[src/rtl/irq_pending_ctrl.sv]
// Interrupt pending/enable/delegation unit: synchronised sources, edge/level local
// lines, mie/sie/mideleg/lmode storage and a registered request/ack handshake.
module irq_pending_ctrl #(
  parameter int unsigned XLEN        = 64,
  parameter int unsigned NLOCAL      = 16,
  parameter int unsigned SYNC_STAGES = 2
) (
  input  logic              clk,
  input  logic              rst,
  input  logic              m_time_int,
  input  logic              m_soft_int,
  input  logic              m_ext_int,
  input  logic              s_ext_int,
  input  logic [NLOCAL-1:0] lcl_int,
  input  logic              mip_sel,
  input  logic              sip_sel,
  input  logic              mie_sel,
  input  logic              sie_sel,
  input  logic              mideleg_sel,
  input  logic              lmode_sel,
  input  logic              csr_write,
  input  logic [XLEN-1:0]   data_csr,
  output logic [XLEN-1:0]   csr_rdata,
  input  logic [1:0]        priv,
  input  logic              mstatus_mie,
  input  logic              mstatus_sie,
  output logic              int_req,
  output logic              int_deleg,
  output logic [5:0]        int_cause,
  input  logic              int_ack
);

  localparam int unsigned NIN = NLOCAL + 4;

  function automatic logic [XLEN-1:0] local_bits();
    logic [XLEN-1:0] m;
    m = '0;
    for (int unsigned i = 0; i < NLOCAL; i++) m[16+i] = 1'b1;
    return m;
  endfunction

  localparam logic [XLEN-1:0] MIE_MASK   = local_bits() | XLEN'(12'hAAA);
  localparam logic [XLEN-1:0] DELEG_MASK = local_bits() | XLEN'(12'h222);

  // Lowest priority assigned first so the last matching assignment wins.
  function automatic logic [5:0] pick(input logic [XLEN-1:0] v);
    logic [5:0] c;
    c = '0;
    for (int unsigned i = NLOCAL; i > 0; i--) if (v[16+i-1]) c = 6'(16 + i - 1);
    if (v[5])  c = 6'd5;
    if (v[1])  c = 6'd1;
    if (v[9])  c = 6'd9;
    if (v[7])  c = 6'd7;
    if (v[3])  c = 6'd3;
    if (v[11]) c = 6'd11;
    return c;
  endfunction

  typedef enum logic [1:0] {IDLE, REQ, HOLD} state_t;
  state_t state;

  logic [SYNC_STAGES-1:0][NIN-1:0] sync_q;
  logic [NIN-1:0]    synced;
  logic [NLOCAL-1:0] lcl_s, lcl_prev, lcl_pend, lcl_next, lcl_clr, new_mode, lmode;
  logic              mtip, msip, meip, seip_hw, ssip, stip, seip_sw;
  logic [XLEN-1:0]   mie, mideleg, mip, cand, take_nd, take_dl;
  logic              nd_en, dl_en, any_take, ack_clr, win_deleg;
  logic [5:0]        win_cause;

  assign synced = sync_q[SYNC_STAGES-1];
  assign lcl_s  = synced[NIN-1:4];

  always_ff @(posedge clk) begin
    if (rst) sync_q <= '0;
    else begin
      sync_q[0] <= {lcl_int, s_ext_int, m_ext_int, m_soft_int, m_time_int};
      for (int unsigned s = 1; s < SYNC_STAGES; s++) sync_q[s] <= sync_q[s-1];
    end
  end

  always_comb begin
    mip               = '0;
    mip[1]            = ssip;
    mip[3]            = msip;
    mip[5]            = stip;
    mip[7]            = mtip;
    mip[9]            = seip_sw | seip_hw;
    mip[11]           = meip;
    mip[16 +: NLOCAL] = lcl_pend;
  end

  always_comb begin
    csr_rdata = '0;
    if (mip_sel)          csr_rdata = mip;
    else if (sip_sel)     csr_rdata = mip & mideleg;
    else if (mie_sel)     csr_rdata = mie;
    else if (sie_sel)     csr_rdata = mie & mideleg;
    else if (mideleg_sel) csr_rdata = mideleg;
    else if (lmode_sel)   csr_rdata = XLEN'(lmode);
  end

  always_comb begin
    cand      = mip & mie;
    nd_en     = (priv != 2'd3) || mstatus_mie;
    dl_en     = (priv == 2'd0) || ((priv == 2'd1) && mstatus_sie);
    take_nd   = nd_en ? (cand & ~mideleg) : '0;
    take_dl   = dl_en ? (cand & mideleg) : '0;
    any_take  = (|take_nd) || (|take_dl);
    win_deleg = ~(|take_nd);
    win_cause = pick((|take_nd) ? take_nd : take_dl);
    ack_clr   = (state == REQ) && any_take && int_ack;
  end

  // Lines are evaluated in the mode they will have after this edge; a mode change
  // counts as a clear, and a rising edge in the same cycle still sets the bit.
  always_comb begin
    new_mode = (lmode_sel && csr_write) ? data_csr[NLOCAL-1:0] : lmode;
    lcl_clr  = new_mode ^ lmode;
    if (mip_sel && csr_write) lcl_clr |= ~data_csr[16 +: NLOCAL];
    for (int unsigned i = 0; i < NLOCAL; i++)
      if (ack_clr && (int_cause == 6'(16 + i))) lcl_clr[i] = 1'b1;
    lcl_next = (new_mode & ((lcl_s & ~lcl_prev) | (lcl_pend & ~lcl_clr)))
             | (~new_mode & lcl_s);
  end

  always_ff @(posedge clk) begin
    if (rst) begin
      {mtip, msip, meip, seip_hw, ssip, stip, seip_sw} <= '0;
      lcl_prev <= '0;
      lcl_pend <= '0;
      lmode    <= '0;
      mie      <= '0;
      mideleg  <= '0;
    end else begin
      mtip     <= synced[0];
      msip     <= synced[1];
      meip     <= synced[2];
      seip_hw  <= synced[3];
      lcl_prev <= lcl_s;
      lcl_pend <= lcl_next;
      lmode    <= new_mode;
      if (csr_write && mip_sel) begin
        ssip    <= data_csr[1];
        stip    <= data_csr[5];
        seip_sw <= data_csr[9];
      end
      if (csr_write && sip_sel && mideleg[1]) ssip <= data_csr[1];
      if (csr_write && mie_sel) mie <= data_csr & MIE_MASK;
      if (csr_write && sie_sel) mie <= (mie & ~mideleg) | (data_csr & mideleg);
      if (csr_write && mideleg_sel) mideleg <= data_csr & DELEG_MASK;
    end
  end

  always_ff @(posedge clk) begin
    if (rst) begin
      state     <= IDLE;
      int_req   <= 1'b0;
      int_deleg <= 1'b0;
      int_cause <= '0;
    end else begin
      case (state)
        IDLE: if (any_take) begin
          int_req   <= 1'b1;
          int_cause <= win_cause;
          int_deleg <= win_deleg;
          state     <= REQ;
        end
        REQ: begin
          if (!any_take) begin
            int_req <= 1'b0;
            state   <= IDLE;
          end else if (int_ack) begin
            int_req <= 1'b0;
            state   <= HOLD;
          end else begin
            int_cause <= win_cause;
            int_deleg <= win_deleg;
          end
        end
        default: state <= IDLE;
      endcase
    end
  end

endmodule

[config.mk]
export PLATFORM = ihp-sg13g2
export DESIGN_NAME = irq_pending_ctrl
export DESIGN_NICKNAME = d
export VERILOG_FILES = /design/src/rtl/irq_pending_ctrl.sv
export SDC_FILE = /design/constraint.sdc
export NUM_CORES = 1
export LEC_CHECK = 0
export BUFFER_PORTS_ARGS = -buffer_cell sg13g2_buf_1
export CAP_MARGIN = 0
export CORE_MARGIN = 20
export CORE_UTILIZATION = 56
export CTS_CLUSTER_DIAMETER = 120
export DETAILED_ROUTE_END_ITERATION = 7
export HOLD_SLACK_MARGIN = 0.02
export PLACE_DENSITY_LB_ADDON = 0.05
export SETUP_SLACK_MARGIN = 0.3
export SYNTH_ARGS = -nofsm -noshare
export SYNTH_HDL_FRONTEND = slang
export SYNTH_SLANG_ARGS = --single-unit
[constraint.sdc]
create_clock -name clk -period 2.39 [get_ports clk]
set_clock_uncertainty 0.15 [all_clocks]
set_input_delay 0.478 -clock clk [delete_from_list [all_inputs] [get_ports clk]]
set_output_delay 0.478 -clock clk [all_outputs]
set_load 0.05 [all_outputs]
==> impl_metrics.toml, run 1 <==
[setup_path]
cpPeakStageDelay_ns = 0.21
regToRegSetupSlack_ns = 0.23
crit_chain = "a22oi_1, buf_1, buf_1, buf_1, buf_1, buf_1, buf_1, buf_1, buf_1, buf_1, buf_1, buf_1, buf_1, a21o_1, nand3_1, or2_1, a21o_1"
r2r-end = "int_cause[0]"
crit_type = "reg -> reg"
crit_top_cell = "buf_1"
crit_required_ns = 2.49
crit_fanout = 4
cp_slowest_cell = "dfrbpq_2"
r2r_cells = 17
start_kind = "flop"
timing.rr.start = "mtip"
crit_buf_inv = 12
end_kind = "flop"
crit_family = "buffers and inverters"
cp.arrival_ns = 2.26

[placement]
numPortBuffers = 104
dpl.cell_count = 1197
gp_congestion = 0.5505
dp_slack_ns = 0.1920
detailed_place_hpwl_mm = 26.83
dpl_cell_area_um2 = 16890

[final_layout]
num_antenna_cells = 0
layout.cells.non_filler = 1296
final_nets = 1381
final_cell_area_um2 = 18830
drive_gt1_share_pct = 9.105
syn_to_final_growth_pct = 27.64

[floorplanning]
coreArea_um2 = 25680
dieArea_um2 = 40930
die_w_um = 202.3
io_pins = 170
start_util_pct = 57.44
n_tap_cell = 0
die_y_um = 202.3
num_rows = 42

[hold_path]
whs_path_depth = 1
hp-start = "sync_q[1]"
min_path_type = "reg -> reg"
min_to = "synced[1]"

[run_status]
status = "finished with violations"
failed_checks = "fanout limit"

[grt]
grt-ovfl-total = 0
grt_pass1_wl_mm = 51.97
grt_max_degree = 17
grt_pass1_vias = 7340
antenna_found_initial = 0
track_usage_pct = 11.08

[route]
drt-initial-drc-count = 554
drt-total-wl_mm = 34.95
wirelength_metal2_mm = 17.23
via_per_inst = 5.798
dr_wl_metal3_mm = 15.06
wl_metal4_mm = 2.660
avgRoutedWirePerCell_um = 26.97
dr.pass1.iters = 4
vias = 7514
drcViolationCount = 0
ant_nets = 0

[sta]
setup_tns_ns = 0
slew_headroom_pct = 74.58
fin_crit_sh_pct = 90.40
max_freq_mhz = 462.8
slew_violations = 0
tightestPinTransition_ns = 0.6373
rsz0062_at_grt = "true"
min_period_ns = 2.161
setup_viol = 0
hold_viol = 0
drv_fanout = 1
post-route-worst-setup-slack_ns = 0.2293

[synthesis]
yosysSeqAreaShare_pct = 48.16
synth_seq_cells = 145
ys_warn_count = 1
ys_types = 30
syn_area_um2 = 14750
syn_avg_cell_area_um2 = 15.61
synthCells = 945

[clock_tree]
cts_buffers = 49
insertion_delay_ns = 0.37
cts_num_sinks = 145
clk_path_buf_depth = 3
clock_tree.root_cell = "buf_8"
clkTransAtPathRegs_ns = 0.03
h-tree-depth = 5
cts_tree = "done"

[pwr]
p_comb_share_pct = 7.5
p_int_uw = 5596
power_density_nw_per_um2 = 363.9
p_sw_share_pct = 18.31
p_leak_uw = 0.5480
p_switching_uw = 1255
ir_worst_vdd_uv = 6218
seq_power_share_pct = 50.6
power.share.clock_pct = 42.0

[flow_run]
drv_cap = 0
power groups by stage:
stage	registers [µW]	clock network (µW)	logic [µW]
after floorplan	3480	0	359
after global routing	3470	3020	555
after detailed placement	3490	0	482
after CTS	3460	2900	490
final	3460	2880	511
after global placement	3480	0	478
through the flow:
step | hold WS (ns) | util [%] | power, µW
2_1_floorplan | 0.09636 | - | 3835
3_3_place_gp | 0.09780 | 65.77 | 3962
3_5_place_dp | 0.09776 | 65.77 | 3968
4_1_cts | 0.08113 | 72.15 | 6848
5_1_grt | 0.07146 | 73.32 | 7043
6_report | 0.1044 | 73.32 | 6851
timing repair:
| item | CTS | global route |
|---|---|---|
| gates resized for setup | 6 | 24 |
| setup buffers | 5 | 30 |
| hold buffers | 0 | 0 |
| setup endpoints to repair | 16 | 44 |
| endpoints found under the hold margin | 0 | 0 |
| pin swaps | 3 | 17 |
synthesized netlist by cell type:
cell type | number | area share [%]
a21o_1 | 32 | 2.8
a21oi_1 | 82 | 5.0
a21oi_2 | 1 | 0.098
a221oi_1 | 12 | 1.2
a22oi_1 | 30 | 2.2
and2_1 | 57 | 3.5
and3_1 | 2 | 0.17
and4_1 | 6 | 0.59
buf_1 | 89 | 4.4
buf_2 | 8 | 0.49
buf_4 | 6 | 0.59
buf_8 | 8 | 1.3
dfrbpq_1 | 145 | 48
inv_1 | 29 | 1.1
mux2_1 | 35 | 4.3
nand2_1 | 101 | 5.0
nand2_2 | 1 | 0.074
nand2b_1 | 25 | 1.5
nand3_1 | 34 | 2.1
nand3b_1 | 18 | 1.5
nand4_1 | 27 | 2.0
nor2_1 | 26 | 1.3
nor2b_1 | 66 | 4.1
nor3_1 | 10 | 0.62
nor4_1 | 9 | 0.66
o21ai_1 | 60 | 3.7
or2_1 | 22 | 1.4
or4_1 | 2 | 0.20
tiehi | 1 | 0.049
tielo | 1 | 0.049
placed cells by master (no fill, tap or decap), drive strengths merged:
master,count
or4,2
nor2,26
and2,57
tiehi,145
a221oi,12
buf,271
or2,22
dfrbpq,145
and4,6
mux2,35
and3,2
tielo,33
a21oi,83
inv,44
nand3b,18
nor2b,66
nor4,9
nor3,10
a22oi,30
nand2,102
a21o,32
nand4,27
o21ai,60
nand2b,25
nand3,34
sequential cells by signal (all words and copies together), names as in the netlist, 2 cells and up:
name       count
mideleg       19
lcl_pend      16
mie           22
lcl_prev      16
synced        20
lmode         16
state          2
sync_q        20
int_cause      5
final cells by class:
class                      count  area (µm²)
fill                        1214        6853
tie                          178        1292
sequential                   145        7120
timing repair buffer         222        2161
inverter                      29       157.9
clock buffer                  49        1504
multi-input combinational    658        6512
clock inverter                15       81.65
kinds of logic (layout without fill, tap and decap cells):
group	count (synthesis)	in the layout	share of synthesized area [%]
and+or+nand+nor	406	406	24.65
DFF	145	145	48.16
other	2	178	0.09841
buffers and inverters	140	315	7.811
AOI/OAI and AO/OA	217	217	14.98
muxes	35	35	4.305
layer usage:
layer | GRT usage [%] | up-vias | share of wire (%)
Metal1 | - | 3844 | -
Metal2 | 27.71 | 3327 | 49
Metal3 | 17.09 | 339 | 43
Metal4 | 0.8154 | 4 | 7.6
Metal5 | 0 | - | 0.0086
worst max path at each step:
stage                     cells after the start  slack (ns)       endpoint        start
after floorplan                               6        0.31  csr_rdata[19]      sie_sel
after global placement                        8        0.19  csr_rdata[28]  mideleg_sel
after detailed placement                      8        0.19  csr_rdata[28]  mideleg_sel
after CTS                                     7        0.25  csr_rdata[28]      sie_sel
after global routing                         17        0.20   int_cause[0]         mtip
final                                        17        0.23   int_cause[0]         mtip
No activity file was read; power rests on OpenSTA's default activity.
==> inputs of run 2 (changes only) <==
--- a/config.mk
+++ b/config.mk
@@ -8,7 +8,7 @@
 export BUFFER_PORTS_ARGS = -buffer_cell sg13g2_buf_1
 export CAP_MARGIN = 0
 export CORE_MARGIN = 20
-export CORE_UTILIZATION = 56
+export CORE_UTILIZATION = 30
 export CTS_CLUSTER_DIAMETER = 120
 export DETAILED_ROUTE_END_ITERATION = 7
 export HOLD_SLACK_MARGIN = 0.02
==> constraint.sdc (replaced) <==
create_clock -name clk -period 2.7 [get_ports clk]
set_clock_uncertainty 0.15 [all_clocks]
set_input_delay 0.54 -clock clk [delete_from_list [all_inputs] [get_ports clk]]
set_output_delay 0.54 -clock clk [all_outputs]
set_load 0.05 [all_outputs]
==> run 2 against run 1 <==
The flow still finishes with violations (fanout limit). Critical path depth decreased by 10. Clock power decreased by 11%. Worst hold slack about the same. Cell count decreased by 3.4%. Register-to-register slack improved by 0.26 ns. Combinational power decreased by 14%. Count of clock-buffer cells in the layout unchanged. Sequential share of layout area increased by 0.86 points. Global-route usage decreased by 3.5 points. Sequential power decreased by 11%. Utilization decreased by 35 points.
==> impl_metrics.toml, run 2 (same netlist as run 1, synthesis figures left out) <==
[final_layout]
mostFrequentLayoutCells = "145 x dfrbpq_1, 145 x tiehi, 144 x buf_1"
regArea_um2 = 7103
drive_gt1_share_pct = 6.789
layout.cells.non_filler = 1252
multi_input_area_um2 = 6481
syn_to_final_growth_pct = 24.50
largest_reg_flops = 22
num_antenna_cells = 0
regMostFlops = "mie"
fillers = 3049
final_nets = 1337

[clock_tree]
clock_tree.root_cell = "buf_8"
insertion_delay_ns = 0.39
clk_path_buf_depth = 3
cts_hold_buf = 0
cts_setup_buffers = 0
cts_num_sinks = 145
cts_tree = "done"
cts_buffers = 49
clkTransAtPathRegs_ns = 0.02
h-tree-depth = 5

[setup_path]
cp.arrival_ns = 1.63
end_kind = "output port"
crit_chain = "buf_2, nor3_1, buf_1, buf_2, a22oi_1, o21ai_1, buf_8"
crit_buf_inv = 4
crit_family = "buffers and inverters"
crit_fanout = 7
cp_slowest_cell = "o21ai_1"
crit_top_cell = "buf_2"
crit_required_ns = 2.01
cpPeakStageDelay_ns = 0.21
crit_type = "in -> out"
start_kind = "input port"

[run_status]
failed_checks = "fanout limit"
status = "finished with violations"

[floorplanning]
dieArea_um2 = 68510
coreArea_um2 = 47680
die_y_um = 261.7
start_util_pct = 30.94
die_w_um = 261.7
io_pins = 170
n_tap_cell = 0
num_rows = 57

[route]
vias = 7086
drt-total-wl_mm = 39.63
avgRoutedWirePerCell_um = 31.66
drcViolationCount = 0
ant_nets = 0
drt-initial-drc-count = 280
via_per_inst = 5.660
dr.pass1.iters = 4

[pwr]
finalPower_uw = 6080
ir_worst_vdd_uv = 15190
p_leak_uw = 1.927
power_density_nw_per_um2 = 331.1

[sta]
hold_viol = 0
max_freq_mhz = 430.8
tightestPinTransition_ns = 0.4113
min_period_ns = 2.321
slew_violations = 0
setup_tns_ns = 0
rsz0062_at_grt = "false"
setup_viol = 0
drv_fanout = 1
fin_crit_sh_pct = 85.97
slew_headroom_pct = 83.60

[placement]
gp_congestion = 0.5043
detailed_place_hpwl_mm = 31.83
numPortBuffers = 104
dpl.cell_count = 1188

[grt]
grt_max_degree = 17
grt_pass1_vias = 7304
track_usage_pct = 7.623
grt_pass1_wl_mm = 57.41
grt-ovfl-total = 0
antenna_found_initial = 0

[flow_run]
drv_cap = 0

[hold_path]
min_path_type = "reg -> reg"
## run 2: cell count changes in the layout (fill, tap and decap cells not counted)
cell,delta
nor3_2,-1
dfrbpq_2,-9
nor4_1,+2
buf_2,-14
nor3_1,+1
buf_8,-3
nor4_2,-2
and2_2,-1
and2_1,+1
dfrbpq_1,+9
buf_4,-3
buf_1,-24
## run 2: worst register-to-register path, stage delays in order (launching register included)
cell	delay (ns)
dfrbpq_1	0.22
nand3b_1	0.24
o21ai_1	0.20
or4_1	0.19
o21ai_1	0.20
a221oi_1	0.22
buf_1	0.21
buf_1	0.13
nand3_1	0.12
or2_1	0.13
a21o_1	0.11
## run 2: layer usage
metal   track usage [%]  wire length, µm  up-vias
Metal1                -                -     3755
Metal2            18.44            20670     3206
Metal3            12.63            18190      125
Metal4                0              778        0
Metal5                0                0        -
## run 2: final cells by class
class / count / share of cell area (%)
timing repair buffer: 178 / 9.504
multi-input combinational: 658 / 35.29
inverter: 29 / 0.8595
clock inverter: 15 / 0.4446
sequential: 145 / 38.68
tie: 178 / 7.034
clock buffer: 49 / 8.190
## run 2: repair_timing
action | CTS | global route
pin swaps | 1 | 2
gates resized for setup | 2 | 5
setup endpoints to repair | 5 | 15
## run 2: stage by stage
| stage | utilization, % | setup slack (ns) | hold WS [ns] | cell area [µm²] |
|---|---|---|---|---|
| after floorplan | - | 0.3928 | 0.09636 | 16030 |
| after global placement | 35.17 | 0.2614 | 0.09762 | 16770 |
| after detailed placement | 35.17 | 0.2500 | 0.09776 | 16770 |
| after CTS | 38.50 | 0.3154 | 0.1050 | 18360 |
| after global routing | 38.52 | 0.3057 | 0.09484 | 18370 |
| final | 38.52 | 0.3788 | 0.1047 | 18370 |
## run 2: path summary, 6_finish.rpt
check / from / end / slack, ns / depth (start not counted)
worst max register to register: mideleg[23] / int_cause[0] / 0.49 / 10
worst max-delay path: sie_sel / csr_rdata[28] / 0.38 / 7
worst min-delay path: sync_q[8] / synced[8] / 0.10 / 1
worst min register to register: sync_q[8] / synced[8] / 0.10 / 1
## run 2: power breakdown
group	switching, µW	internal, µW
logic	290	151
registers	49.3	3020
clock network	798	1770
total	1140	4940
==> inputs of run 3 (changes only) <==
--- a/config.mk
+++ b/config.mk
@@ -8,7 +8,7 @@
 export BUFFER_PORTS_ARGS = -buffer_cell sg13g2_buf_1
 export CAP_MARGIN = 0
 export CORE_MARGIN = 20
-export CORE_UTILIZATION = 30
+export CORE_UTILIZATION = 61
 export CTS_CLUSTER_DIAMETER = 120
 export DETAILED_ROUTE_END_ITERATION = 7
 export HOLD_SLACK_MARGIN = 0.02
==> run 3 against run 2 <==
The flow still finishes with violations (fanout limit). Highest routed layer is now Metal5. Die area decreased by 44%. Sequential share of layout area increased by 0.27 points. Clock power about the same. Non-clock buffer count decreased by 1. Sequential power about the same. Fmax is 1.1% lower. Wire length fell by 15%. Total power decreased by 0.53%. First-iteration DRC count grew 100%.
==> impl_metrics.toml, run 3 (same netlist as run 1, synthesis figures left out) <==
[run_status]
status = "finished with violations"
failed_checks = "fanout limit"

[clock_tree]
h-tree-depth = 5
cts_tree = "done"
cts_buffers = 49
clkTransAtPathRegs_ns = 0.02
cts_num_sinks = 145
cts_hold_buf = 0
insertion_delay_ns = 0.37
clock_tree.root_cell = "buf_8"
clk_path_buf_depth = 3

[hold_path]
min_path_type = "reg -> reg"

[pwr]
power.share.clock_pct = 42.2
finalPower_uw = 6048
power_density_nw_per_um2 = 331.6
p_int_uw = 4936
p_switching_uw = 1112
ir_worst_vdd_uv = 7830
p_comb_share_pct = 7.1
seq_power_share_pct = 50.7
p_sw_share_pct = 18.38
p_leak_uw = 0.4516

[placement]
dpl.cell_count = 1185
gp_congestion = 0.5650
detailed_place_hpwl_mm = 26.19
dpl_cell_area_um2 = 16630
numPortBuffers = 104

[setup_path]
crit_top_cell = "buf_1"
crit_chain = "buf_1, nor4_1, buf_1, a22oi_1, nor2_1, a21oi_1, o21ai_1, buf_8"
regToRegSetupSlack_ns = 0.47
cp_slowest_cell = "nor4_1"
crit_type = "in -> out"
crit_family = "buffers and inverters"
crit_fanout = 8
cpPeakStageDelay_ns = 0.26
end_kind = "output port"
start_kind = "input port"
crit_buf_inv = 3
crit_required_ns = 2.01
cp.arrival_ns = 1.66

[floorplanning]
start_util_pct = 62.93
n_tap_cell = 0
die_w_um = 195.5
coreArea_um2 = 23440
dieArea_um2 = 38220
num_rows = 40
io_pins = 170
die_y_um = 195.5

[final_layout]
layout.cells.non_filler = 1251
final_nets = 1336
regMostFlops = "mie"
layout_commonest_cell = "buf_1"
mostFrequentLayoutCells = "152 x buf_1, 145 x dfrbpq_1, 145 x tiehi"
num_antenna_cells = 0
syn_to_final_growth_pct = 23.65
drive_gt1_share_pct = 6.075
final_cell_area_um2 = 18240
largest_reg_flops = 22

[sta]
hold_viol = 0
tightestPinTransition_ns = 0.4341
rsz0062_at_grt = "false"
drv_fanout = 1
slew_violations = 0
setup_tns_ns = 0
hold_ws_ns = 0.1035
min_period_ns = 2.347
setup_viol = 0
slew_headroom_pct = 82.69
fin_crit_sh_pct = 86.92
max_freq_mhz = 426.1

[route]
dr_wl_metal3_mm = 14.04
drt-initial-drc-count = 573
maxUsedRoutingLayer = "Metal5"
wirelength_metal2_mm = 17.38
drt-total-wl_mm = 33.56
ant_nets = 0
drcViolationCount = 0
dr.pass1.iters = 5
avgRoutedWirePerCell_um = 26.83
wl_metal4_mm = 2.053
via_per_inst = 5.838
vias = 7303

[flow_run]
drv_cap = 0

[grt]
grt_pass1_wl_mm = 50.99
track_usage_pct = 11.64
grt_pass1_vias = 7058
antenna_found_initial = 0
grt-ovfl-total = 0
grt_max_degree = 17
-- run 3: cell types whose count changed in the layout (fill, tap and decap cells not counted), sizes merged --
cell  before  now
buf      227  226
-- run 3: worst paths after layout --
kind / from / to / cells past startpoint
setup / recovery: sie_sel / csr_rdata[1] / 8
hold reg to reg: sync_q[18] / synced[18] / 1
hold / removal: sync_q[18] / synced[18] / 1
setup reg to reg: lcl_pend[6] / int_cause[0] / 9
-- run 3: area by class of cell --
type | instances | area [µm²]
Clock buffer | 49 | 1504
Clock inverter | 15 | 81.65
Fill cell | 988 | 5202
Inverter | 29 | 157.9
Multi-Input combinational cell | 658 | 6481
Sequential cell | 145 | 7103
Tie cell | 178 | 1292
Timing Repair Buffer | 177 | 1620
-- run 3: worst reg2reg max path: stages, from the launching register on --
cell	delay, ns
dfrbpq_1	0.27
nand2_1	0.09
o21ai_1	0.26
or4_1	0.28
o21ai_1	0.10
buf_2	0.12
a221oi_1	0.39
o21ai_1	0.15
a221oi_1	0.19
a21o_1	0.12
-- run 3: metrics by stage --
stage	setup WS (ns)	utilization [%]
global route	0.3045	77.81
global placement	0.2891	70.96
detailed placement	0.2933	70.96
CTS	0.3569	77.73
finish	0.3532	77.81
floorplan	0.3928	-
-- run 3: power groups by stage --
stage | Sequential, µW | Combinational (µW) | Clock [µW]
3_3_place_gp | 3080 | 407 | 0
6_report | 3070 | 428 | 2550
2_1_floorplan | 3080 | 317 | 0
4_1_cts | 3060 | 416 | 2560
5_1_grt | 3070 | 464 | 2660
3_5_place_dp | 3090 | 412 | 0
-- run 3: timing repair --
action / 4_1_cts / 5_1_grt
setup buffers: 0 / 2
cloned: 0 / 0
pin swaps: 0 / 2
setup endpoints to repair: 1 / 4
gates resized for setup: 1 / 1
-- run 3: per-layer routing --
| metal | up-vias | GRT usage, % |
|---|---|---|
| Metal5 | - | 0 |
| Metal4 | 10 | 0.3353 |
| Metal3 | 338 | 17.45 |
| Metal2 | 3197 | 30.23 |
| Metal1 | 3758 | - |
